### config.mk
export PLATFORM = ihp-sg13g2
export DESIGN_NAME = serial_dft_sequencer_flat
export DESIGN_NICKNAME = d
export VERILOG_FILES = /design/src/rtl/serial_dft_sequencer_if.sv /design/src/rtl/serial_dft_sequencer.sv /design/src/flat_wrapper.sv
export SDC_FILE = /design/constraint.sdc
export NUM_CORES = 1
export LEC_CHECK = 0
export ABC_AREA = 1
export ABC_CLOCK_PERIOD_IN_PS = 1100
export BUFFER_PORTS_ARGS = -buffer_cell sg13g2_buf_2
export CORE_MARGIN = 22
export CORE_UTILIZATION = 52
export CTS_CLUSTER_DIAMETER = 30
export CTS_CLUSTER_SIZE = 5
export DETAILED_ROUTE_END_ITERATION = 10
export PLACE_DENSITY = 0.85
export SYNTH_ARGS = -nofsm -noshare
export SYNTH_HDL_FRONTEND = slang
export SYNTH_SLANG_ARGS = --single-unit
### constraint.sdc
create_clock -name clk -period 1.1 [get_ports clk]
set_input_delay 0.055 -clock clk [delete_from_list [all_inputs] [get_ports clk]]
set_output_delay 0.055 -clock clk [all_outputs]
set_load 0.03 [all_outputs]
### src/rtl/serial_dft_sequencer_if.sv
// Signal bundle between the DFT frame sequencer and its sample source, accumulator core and result sink.
// The master modport is the sequencer's view; slave is the view of everything around it.
`timescale 1ns/1ps
interface serial_dft_sequencer_if #(
    parameter int X_WIDTH = 16,
    parameter int S_WIDTH = 32,
    parameter int BW      = 2
);
    logic                      s_valid;
    logic                      s_ready;
    logic signed [X_WIDTH-1:0] s_x1;
    logic signed [X_WIDTH-1:0] s_x2;

    logic                      core_valid;
    logic signed [X_WIDTH-1:0] core_x1;
    logic signed [X_WIDTH-1:0] core_x2;
    logic        [BW-1:0]      core_bin;
    logic signed [S_WIDTH-1:0] core_re1;
    logic signed [S_WIDTH-1:0] core_im1;
    logic signed [S_WIDTH-1:0] core_re2;
    logic signed [S_WIDTH-1:0] core_im2;
    logic                      core_valid_o;

    logic                      m_valid;
    logic                      m_ready;
    logic        [BW-1:0]      m_bin;
    logic signed [S_WIDTH-1:0] m_re1;
    logic signed [S_WIDTH-1:0] m_im1;
    logic signed [S_WIDTH-1:0] m_re2;
    logic signed [S_WIDTH-1:0] m_im2;
    logic                      m_last;
    logic                      busy;

    modport master (
        input  s_valid, s_x1, s_x2,
        input  core_re1, core_im1, core_re2, core_im2, core_valid_o,
        input  m_ready,
        output s_ready,
        output core_valid, core_x1, core_x2, core_bin,
        output m_valid, m_bin, m_re1, m_im1, m_re2, m_im2, m_last, busy
    );

    modport slave (
        output s_valid, s_x1, s_x2,
        output core_re1, core_im1, core_re2, core_im2, core_valid_o,
        output m_ready,
        input  s_ready,
        input  core_valid, core_x1, core_x2, core_bin,
        input  m_valid, m_bin, m_re1, m_im1, m_re2, m_im2, m_last, busy
    );
endinterface

### src/rtl/serial_dft_sequencer.sv
// Frame controller for the two-channel serial DFT core: captures one frame, replays it once per bin,
// and hands each bin's four accumulated results downstream.
`timescale 1ns/1ps
module serial_dft_sequencer #(
    parameter int X_WIDTH      = 16,
    parameter int S_WIDTH      = 32,
    parameter int FRAME_LENGTH = 3,
    parameter int NUM_BINS     = 3
) (
    input  logic                  clk,
    input  logic                  arstn,
    serial_dft_sequencer_if.master bus
);
    localparam int BW = (NUM_BINS > 1) ? $clog2(NUM_BINS) : 1;
    localparam int PW = $clog2(FRAME_LENGTH);
    localparam logic [PW-1:0] PTR_LAST = PW'(FRAME_LENGTH - 1);
    localparam logic [BW-1:0] BIN_LAST = BW'(NUM_BINS - 1);

    typedef enum logic [1:0] {
        ST_FILL = 2'd0,
        ST_RUN  = 2'd1,
        ST_WAIT = 2'd2,
        ST_OUT  = 2'd3
    } state_t;

    state_t                    state_q, state_d;
    logic        [PW-1:0]      wr_ptr_q, wr_ptr_d;
    logic        [PW-1:0]      rd_ptr_q, rd_ptr_d;
    logic        [BW-1:0]      bin_q, bin_d;
    logic                      m_valid_q, m_valid_d;
    logic                      m_last_q, m_last_d;
    logic        [BW-1:0]      m_bin_q, m_bin_d;
    logic signed [S_WIDTH-1:0] m_re1_q, m_re1_d;
    logic signed [S_WIDTH-1:0] m_im1_q, m_im1_d;
    logic signed [S_WIDTH-1:0] m_re2_q, m_re2_d;
    logic signed [S_WIDTH-1:0] m_im2_q, m_im2_d;
    logic                      buf_we_s;

    logic signed [X_WIDTH-1:0] buf1_q [FRAME_LENGTH];
    logic signed [X_WIDTH-1:0] buf2_q [FRAME_LENGTH];

    // Control and result registers.
    always_ff @(posedge clk or negedge arstn) begin
        if (!arstn) begin
            state_q   <= ST_FILL;
            wr_ptr_q  <= {PW{1'b0}};
            rd_ptr_q  <= {PW{1'b0}};
            bin_q     <= {BW{1'b0}};
            m_valid_q <= 1'b0;
            m_last_q  <= 1'b0;
            m_bin_q   <= {BW{1'b0}};
            m_re1_q   <= {S_WIDTH{1'b0}};
            m_im1_q   <= {S_WIDTH{1'b0}};
            m_re2_q   <= {S_WIDTH{1'b0}};
            m_im2_q   <= {S_WIDTH{1'b0}};
        end else begin
            state_q   <= state_d;
            wr_ptr_q  <= wr_ptr_d;
            rd_ptr_q  <= rd_ptr_d;
            bin_q     <= bin_d;
            m_valid_q <= m_valid_d;
            m_last_q  <= m_last_d;
            m_bin_q   <= m_bin_d;
            m_re1_q   <= m_re1_d;
            m_im1_q   <= m_im1_d;
            m_re2_q   <= m_re2_d;
            m_im2_q   <= m_im2_d;
        end
    end

    // Sample buffers: contents survive reset, but nothing is written while reset is held.
    always_ff @(posedge clk or negedge arstn) begin
        if (!arstn) begin
        end else if (buf_we_s) begin
            buf1_q[wr_ptr_q] <= bus.s_x1;
            buf2_q[wr_ptr_q] <= bus.s_x2;
        end
    end

    // Next-state logic for fill / replay / result handoff.
    always_comb begin
        state_d   = state_q;
        wr_ptr_d  = wr_ptr_q;
        rd_ptr_d  = rd_ptr_q;
        bin_d     = bin_q;
        m_valid_d = m_valid_q;
        m_last_d  = m_last_q;
        m_bin_d   = m_bin_q;
        m_re1_d   = m_re1_q;
        m_im1_d   = m_im1_q;
        m_re2_d   = m_re2_q;
        m_im2_d   = m_im2_q;
        buf_we_s  = 1'b0;
        case (state_q)
            ST_FILL: begin
                if (bus.s_valid) begin
                    buf_we_s = 1'b1;
                    if (wr_ptr_q == PTR_LAST) begin
                        wr_ptr_d = {PW{1'b0}};
                        rd_ptr_d = {PW{1'b0}};
                        bin_d    = {BW{1'b0}};
                        state_d  = ST_RUN;
                    end else begin
                        wr_ptr_d = wr_ptr_q + PW'(1);
                    end
                end else begin
                    buf_we_s = 1'b0;
                end
            end
            ST_RUN: begin
                // Always a full burst with no stall, so the core's sample counter wraps to 0 each pass.
                if (rd_ptr_q == PTR_LAST) begin
                    rd_ptr_d = {PW{1'b0}};
                    state_d  = ST_WAIT;
                end else begin
                    rd_ptr_d = rd_ptr_q + PW'(1);
                end
            end
            ST_WAIT: begin
                if (bus.core_valid_o) begin
                    m_re1_d   = bus.core_re1;
                    m_im1_d   = bus.core_im1;
                    m_re2_d   = bus.core_re2;
                    m_im2_d   = bus.core_im2;
                    m_bin_d   = bin_q;
                    m_last_d  = (bin_q == BIN_LAST);
                    m_valid_d = 1'b1;
                    state_d   = ST_OUT;
                end else begin
                    state_d   = ST_WAIT;
                end
            end
            ST_OUT: begin
                if (bus.m_ready) begin
                    m_valid_d = 1'b0;
                    m_last_d  = 1'b0;
                    if (bin_q == BIN_LAST) begin
                        state_d = ST_FILL;
                    end else begin
                        bin_d   = bin_q + BW'(1);
                        state_d = ST_RUN;
                    end
                end else begin
                    state_d = ST_OUT;
                end
            end
            default: begin
                state_d = ST_FILL;
            end
        endcase
    end

    assign bus.s_ready    = (state_q == ST_FILL);
    assign bus.busy       = (state_q != ST_FILL);
    assign bus.core_valid = (state_q == ST_RUN);
    assign bus.core_x1    = buf1_q[rd_ptr_q];
    assign bus.core_x2    = buf2_q[rd_ptr_q];
    assign bus.core_bin   = bin_q;
    assign bus.m_valid    = m_valid_q;
    assign bus.m_last     = m_last_q;
    assign bus.m_bin      = m_bin_q;
    assign bus.m_re1      = m_re1_q;
    assign bus.m_im1      = m_im1_q;
    assign bus.m_re2      = m_re2_q;
    assign bus.m_im2      = m_im2_q;
endmodule

### src/flat_wrapper.sv
// flat-port wrapper written by rule: the top's interface ports become plain ports
module serial_dft_sequencer_flat 
#(
    parameter int X_WIDTH      = 16,
    parameter int S_WIDTH      = 32,
    parameter int FRAME_LENGTH = 3,
    parameter int NUM_BINS     = 3
)
  (clk, arstn, bus_s_valid, bus_s_x1, bus_s_x2, bus_core_re1, bus_core_im1, bus_core_re2, bus_core_im2, bus_core_valid_o, bus_m_ready, bus_s_ready, bus_core_valid, bus_core_x1, bus_core_x2, bus_core_bin, bus_m_valid, bus_m_bin, bus_m_re1, bus_m_im1, bus_m_re2, bus_m_im2, bus_m_last, bus_busy);
  serial_dft_sequencer_if #(.X_WIDTH(X_WIDTH), .S_WIDTH(S_WIDTH), .BW(2)) bus_i ();
  input  logic clk;
  input  logic arstn;
  input wire logic [$bits(bus_i.s_valid)-1:0] bus_s_valid;
  input wire logic [$bits(bus_i.s_x1)-1:0] bus_s_x1;
  input wire logic [$bits(bus_i.s_x2)-1:0] bus_s_x2;
  input wire logic [$bits(bus_i.core_re1)-1:0] bus_core_re1;
  input wire logic [$bits(bus_i.core_im1)-1:0] bus_core_im1;
  input wire logic [$bits(bus_i.core_re2)-1:0] bus_core_re2;
  input wire logic [$bits(bus_i.core_im2)-1:0] bus_core_im2;
  input wire logic [$bits(bus_i.core_valid_o)-1:0] bus_core_valid_o;
  input wire logic [$bits(bus_i.m_ready)-1:0] bus_m_ready;
  output wire logic [$bits(bus_i.s_ready)-1:0] bus_s_ready;
  output wire logic [$bits(bus_i.core_valid)-1:0] bus_core_valid;
  output wire logic [$bits(bus_i.core_x1)-1:0] bus_core_x1;
  output wire logic [$bits(bus_i.core_x2)-1:0] bus_core_x2;
  output wire logic [$bits(bus_i.core_bin)-1:0] bus_core_bin;
  output wire logic [$bits(bus_i.m_valid)-1:0] bus_m_valid;
  output wire logic [$bits(bus_i.m_bin)-1:0] bus_m_bin;
  output wire logic [$bits(bus_i.m_re1)-1:0] bus_m_re1;
  output wire logic [$bits(bus_i.m_im1)-1:0] bus_m_im1;
  output wire logic [$bits(bus_i.m_re2)-1:0] bus_m_re2;
  output wire logic [$bits(bus_i.m_im2)-1:0] bus_m_im2;
  output wire logic [$bits(bus_i.m_last)-1:0] bus_m_last;
  output wire logic [$bits(bus_i.busy)-1:0] bus_busy;
  assign bus_i.s_valid = bus_s_valid;
  assign bus_i.s_x1 = bus_s_x1;
  assign bus_i.s_x2 = bus_s_x2;
  assign bus_i.core_re1 = bus_core_re1;
  assign bus_i.core_im1 = bus_core_im1;
  assign bus_i.core_re2 = bus_core_re2;
  assign bus_i.core_im2 = bus_core_im2;
  assign bus_i.core_valid_o = bus_core_valid_o;
  assign bus_i.m_ready = bus_m_ready;
  assign bus_s_ready = bus_i.s_ready;
  assign bus_core_valid = bus_i.core_valid;
  assign bus_core_x1 = bus_i.core_x1;
  assign bus_core_x2 = bus_i.core_x2;
  assign bus_core_bin = bus_i.core_bin;
  assign bus_m_valid = bus_i.m_valid;
  assign bus_m_bin = bus_i.m_bin;
  assign bus_m_re1 = bus_i.m_re1;
  assign bus_m_im1 = bus_i.m_im1;
  assign bus_m_re2 = bus_i.m_re2;
  assign bus_m_im2 = bus_i.m_im2;
  assign bus_m_last = bus_i.m_last;
  assign bus_busy = bus_i.busy;
  serial_dft_sequencer #(.X_WIDTH(X_WIDTH), .S_WIDTH(S_WIDTH), .FRAME_LENGTH(FRAME_LENGTH), .NUM_BINS(NUM_BINS)) u_core (.clk(clk), .arstn(arstn), .bus(bus_i));
endmodule
==> metrics.txt, run 1 <==
Initial Util 0.533; antenna-violating nets left 0; Max IR drop VDD 0.0300 V; DIE AREA 52700 sq um; Post-Syn Area 17900 sq um; via/cell ratio 6.37; share of layout cells above drive strength 1 0.345; Crit. End Element output pin; first-pass GRT wire length 87.2 mm; violated checks max-fanout violations, negative setup slack; vias in the first global route 9672; number of remaining DRC errors 0; most frequent cells in the layout 359 x buf_2, 232 x dfrbpq_1, 161 x dlygate4sd3_1; critical path class flop to output pin; initial antenna violation count 0; min-delay worst type input port to flop; design area 29400 sq um; Fin. Hold Viols 0; number of distinct library cells after synthesis 21; Hold Slack 0.0604 ns; Fill cells 811; register area 11600 sq um; CP arrival 1.12 ns; GR Util All Layers 0.153; Worst Reg-to-Reg Cells 7; Tapcells 0; 1st-iter DRT viols 916; Mean Syn Cell Area 21.5 sq um; final setup skew 0.0138 ns; largest net degree at the start of global routing 17; Port-buffer cells 333; placer congestion estimate 0.610; ANT cells 0; final wirelength 66.2 mm; final period utilization 1.07; Clock Pin Slew Worst Setup and Hold Paths 0.02 ns; f_max 0.852 GHz; Slew HR 0.855; pre-CTS setup slack -0.100 ns; final slew viol count 0; Finished Core Util 0.873; CTS sink count 236; worst slew pin tran 0.363 ns; Site Rows 48; TritonCTS Buffers 77; Synth warnings 1; leakage power total 654 nW; P per Cell Area 1670 nW/um^2; die width 230 um; RSZ-0062 raised after global routing true; core area 33600 sq um; IO Count 334; Tmin final 1.17 ns; Multi-input gate area 5390 sq um; run status finished, violations left; CP Max Fanout 7; final setup vio count 36; clock buffer depth 3; post-synthesis sequential area ratio 0.645; wire per inst 41.2 um; most common cell after layout, fill and taps aside buf_2; max-fanout violation count 1; Chip Height 230 um; clock latency on the worst-skew pair 0.39 ns; crit start category flop; DP HPWL 34.5 mm; Worst EP required 1.04 ns; Root Buffer buf_8; Setup WS post-layout -0.0743 ns; H-tree depth 4; NumNets Final 1741; Area Overhead vs Synth 63.8%; iteration count of the initial detailed-routing pass 5; via count 10200; post-synthesis register bit count 236; Max-cap violations 0; WHS Path Cells 5; TritonCTS clock tree done; GRT overflow 0; Synth Instances 832; placed cell area 21900 sq um
## layout make-up
cell class                 count  share of cell area
tie                           96              0.0237
inverter                      76              0.0145
timing repair buffer         621               0.248
clock buffer                  88               0.130
multi-input combinational    468               0.184
clock inverter                24             0.00538
sequential                   236               0.394
## worst max-delay path, stage by stage, from the launching register on
cell and delay, ns:
dfrbpq_2 0.22, buf_8 0.11, a21oi_2 0.08, a22oi_1 0.16, buf_2 0.16
## path summary, 6_finish.rpt
kind	slack, ns	endpoint	start
max	-0.07	bus_core_x2[6]	u_core.rd_ptr_q[0]$_DFFE_PN0P_
min	0.06	u_core.state_q[0]$_DFFE_PN0P_	bus_m_ready
max reg2reg	-0.06	u_core.buf2_q[2][8]$_DFFE_PP_	u_core.state_q[1]$_DFFE_PN0P_
min reg2reg	0.29	u_core.buf2_q[0][15]$_DFFE_PP_	u_core.buf2_q[0][15]$_DFFE_PP_
max in group asynchronous	0.46	u_core.bus.m_re2[24]$_DFFE_PN0P_	arstn
min in group asynchronous	0.09	u_core.bus.m_im2[15]$_DFFE_PN0P_	arstn
## cell usage after synthesis, drive strengths merged
cell / number / area share
nand2b: 1 / 0.00051
mux2: 128 / 0.13
a21oi: 36 / 0.018
nor2b: 2 / 0.0010
nor2: 9 / 0.0038
nand3: 6 / 0.0030
a22oi: 32 / 0.019
o21ai: 104 / 0.053
nand3b: 1 / 0.00071
dfrbpq: 236 / 0.65
tiehi: 1 / 0.00041
nand2: 148 / 0.060
inv: 76 / 0.023
nor3: 1 / 0.00051
buf: 51 / 0.041
## where the power goes
group | switching (mW) | internal [mW]
clock | 4.33 | 11.2
sequential | 2.13 | 17.3
combinational | 8.46 | 5.82
total | 14.9 | 34.2
## flip-flops by register name, summed over array words and instances, names as in the netlist, 32 cells and up
name / flops
u_core.bus.m_re2: 32
u_core.bus.m_re1: 32
u_core.bus.m_im1: 32
u_core.bus.m_im2: 32
u_core.buf1_q: 48
u_core.buf2_q: 48
## through the flow
stage	std cells	TNS (ns)	total power, mW
after floorplan	927	0	25.6
after CTS	1598	-1.10	47.4
after global placement	1321	0	30.0
after detailed placement	1323	-0.764	30.4
after global routing	1609	-4.00	50.2
final	1609	-1.38	49.2
## metal layers
layer   up-vias  global-route usage  routed length [um]  part of all wire
Metal5        -             0.00359                 288            0.0043
Metal4       28              0.0221                6290             0.095
Metal3      766               0.217               27300              0.41
Metal2     5041               0.390               32400              0.49
Metal1     4410                   -                   -                 -
## logic make-up after synthesis
kind of cell    after synthesis  synth area share
flops                       236             0.645
compound gates              172            0.0902
simple gates                168            0.0698
mux                         128             0.130
buf+inv                     127            0.0648
other cells                   1          0.000405
## repair_timing
item                                    in CTS  in global routing
endpoints found under the setup margin      45                138
hold buffers                               161                  0
gates resized for setup                     93                 39
endpoints found under the hold margin      227                  0
setup buffers                                2                 12
gates cloned                                 0                  0
pin swaps                                   30                 19
No activity file was read; power rests on OpenSTA's default activity.
==> run 2, diff against run 1 <==
Settings changed: PLACE_DENSITY 0.85 to 0.88, REMOVE_ABC_BUFFERS set to 1.
==> run 2 against run 1 <==
The run still ends with max-fanout violations, negative setup slack unresolved. First-iteration DRC count increased by 7.1%. Design area grew 0.20%. Non-clock buffer count increased by 10. Count of clock-buffer cells in the layout down 2. Cell count rose by 0.62%. Critical path type unchanged. Global-route usage grew 0.84 points. Routed wire length is 0.76% higher. Combinational power about the same. Register-to-register slack hardly changed. Sequential cell count unchanged.
==> metrics.txt, run 2 (same netlist as run 1, synthesis figures left out) <==
Comb pwr share 0.291; clock latency on the worst-skew pair 0.39 ns; Initial Util 0.533; vias in the first global route 9969; Worst Reg-to-Reg Cells 8; Clock Pin Slew Worst Setup and Hold Paths 0.02 ns; RR Endpoint u_core.buf1_q[2][13]$_DFFE_PP_; iteration count of the initial detailed-routing pass 5; f_max 0.823 GHz; Stages on worst setup path 5; Reg power frac 0.395; P per Cell Area 1670 nW/um^2; Area Overhead vs Synth 64.1%; Fill cells 749; H-tree depth 4; CTS sink count 236; Tapcells 0; Crit path max-delay family buffers and inverters; clock buffer depth 3; CP Max Fanout 8; Crit path largest cell delay 0.24 ns; final slew viol count 0; share of layout cells above drive strength 1 0.349; Slew HR 0.879; slowest stage cell, crit path dfrbpq_2; end of the critical path bus_core_x2[0]; TritonCTS clock tree done; DIE AREA 52700 sq um; worst slew pin tran 0.303 ns; Tmin final 1.21 ns; CP cell instances buf_8 > buf_16 > a21oi_2 > a22oi_1 > buf_4; most frequent cells in the layout 366 x buf_2, 234 x dfrbpq_1, 163 x dlygate4sd3_1; RSZ-0062 raised after global routing true; via/cell ratio 6.36; Port-buffer cells 333; Hold Slack 0.0916 ns; first-pass GRT wire length 91.4 mm; Critical Path Start u_core.rd_ptr_q[0]$_DFFE_PN0P_; crit start category flop; TritonCTS Buffers 78; Multi-input gate area 5330 sq um; wire per inst 41.2 um; reg-to-reg startpoint u_core.state_q[1]$_DFFE_PN0P_; Worst EP required 1.04 ns; flop2flop setup slack -0.06 ns; violated checks max-fanout violations, negative setup slack; core area 33600 sq um; clock share of power 0.314; Fin. Hold Viols 0; IO Count 334; antenna-violating nets left 0; final setup skew 0.0150 ns; placer congestion estimate 0.594; Crit. End Element output pin; register area 11600 sq um; most common cell after layout, fill and taps aside buf_2; Chip Height 230 um; final period utilization 1.10; DP HPWL 34.9 mm; leakage power total 665 nW; NumNets Final 1752; run status finished, violations left; Psw 15.1 mW; CP arrival 1.16 ns; max-fanout violation count 1; Overall Power 49.1 mW; die width 230 um; Site Rows 48; largest net degree at the start of global routing 17; Buf/Inv on CP 3; largest registers u_core.buf1_q (48), u_core.buf2_q (48); Internal Power 34.0 mW; Max-cap violations 0; via count 10300; ANT cells 0; final wirelength 66.7 mm; switch share 0.307; number of remaining DRC errors 0; critical path class flop to output pin; GR Util All Layers 0.161; min-delay worst type input port to flop; Max IR drop VDD 0.0281 V; 1st-iter DRT viols 981; GRT overflow 0; Root Buffer buf_8; initial antenna violation count 0; Setup WS post-layout -0.115 ns; final setup vio count 52
## run 2: cell count changes in the layout (fill, tap and decap cells not counted), sizes merged
| cell | delta |
|---|---|
| buf | +6 |
| dlygate4sd3 | +2 |
| inv | +2 |
## run 2: worst reg2reg max path, stage delays in order (launching register included)
cell and delay (ns):
dfrbpq_1 0.21, nor2_2 0.09, nand2_2 0.08, inv_4 0.05, nand3_1 0.12, buf_8 0.13, buf_4 0.09, buf_4 0.09
o21ai_1 0.15
## run 2: timing repair
| action | in CTS | in global routing |
|---|---|---|
| gates resized for setup | 66 | 43 |
| gates cloned | 0 | 0 |
| hold endpoints to repair | 231 | 2 |
| setup endpoints to repair | 43 | 126 |
| hold buffers | 162 | 1 |
| pin swaps | 16 | 21 |
| setup buffers | 8 | 9 |
## run 2: metal layers
layer / up-vias / share of wire / GRT usage / wire length, um
Metal1: 4435 / - / - / -
Metal2: 5086 / 0.48 / 0.404 / 31800
Metal3: 751 / 0.43 / 0.239 / 28700
Metal4: 30 / 0.089 / 0.0219 / 5910
Metal5: - / 0.0046 / 0.000333 / 308
## run 2: cell type report
class,count,share of cell area
multi-input combinational,468,0.181
timing repair buffer,631,0.253
clock buffer,86,0.128
tie,96,0.0237
inverter,76,0.0145
sequential,236,0.393
clock inverter,26,0.00580
## run 2: how the worst min path moves through the flow
stage	to	cells past startpoint	from	slack [ns]
after floorplan	u_core.bus.core_bin[0]$_DFFE_PN0P_	0	arstn	0.15
after CTS	u_core.bus.m_valid$_DFFE_PN0P_	3	bus_m_ready	0.02
after global routing	u_core.bus.m_last$_DFFE_PN0P_	5	bus_core_valid_o	0.08
after global placement	u_core.bus.m_re2[7]$_DFFE_PN0P_	2	bus_core_re2[7]	0.25
after detailed placement	u_core.bus.m_re2[1]$_DFFE_PN0P_	2	bus_core_re2[1]	0.25
final	u_core.bus.m_last$_DFFE_PN0P_	5	bus_core_valid_o	0.09
## run 2: per-stage QoR
step	area, sq um	utilization	instances	setup slack (ns)	setup TNS [ns]
2_1_floorplan	17900	-	876	-3.97	-624.43
3_3_place_gp	22100	0.657	1328	0.0642	0
3_5_place_dp	22100	0.657	1329	-0.0673	-0.248
4_1_cts	29200	0.868	1611	-0.0988	-2.33
5_1_grt	29400	0.875	1619	-0.176	-8.30
6_report	29400	0.875	1619	-0.115	-2.70
## run 2: power groups by stage
| stage | Sequential [mW] | Clock, mW | Combinational [mW] |
|---|---|---|---|
| after floorplan | 20.7 | 0 | 4.92 |
| after global placement | 18.5 | 0 | 11.5 |
| after detailed placement | 18.7 | 0 | 11.8 |
| after CTS | 19.0 | 15.0 | 13.3 |
| after global routing | 19.5 | 15.7 | 14.9 |
| final | 19.4 | 15.4 | 14.3 |
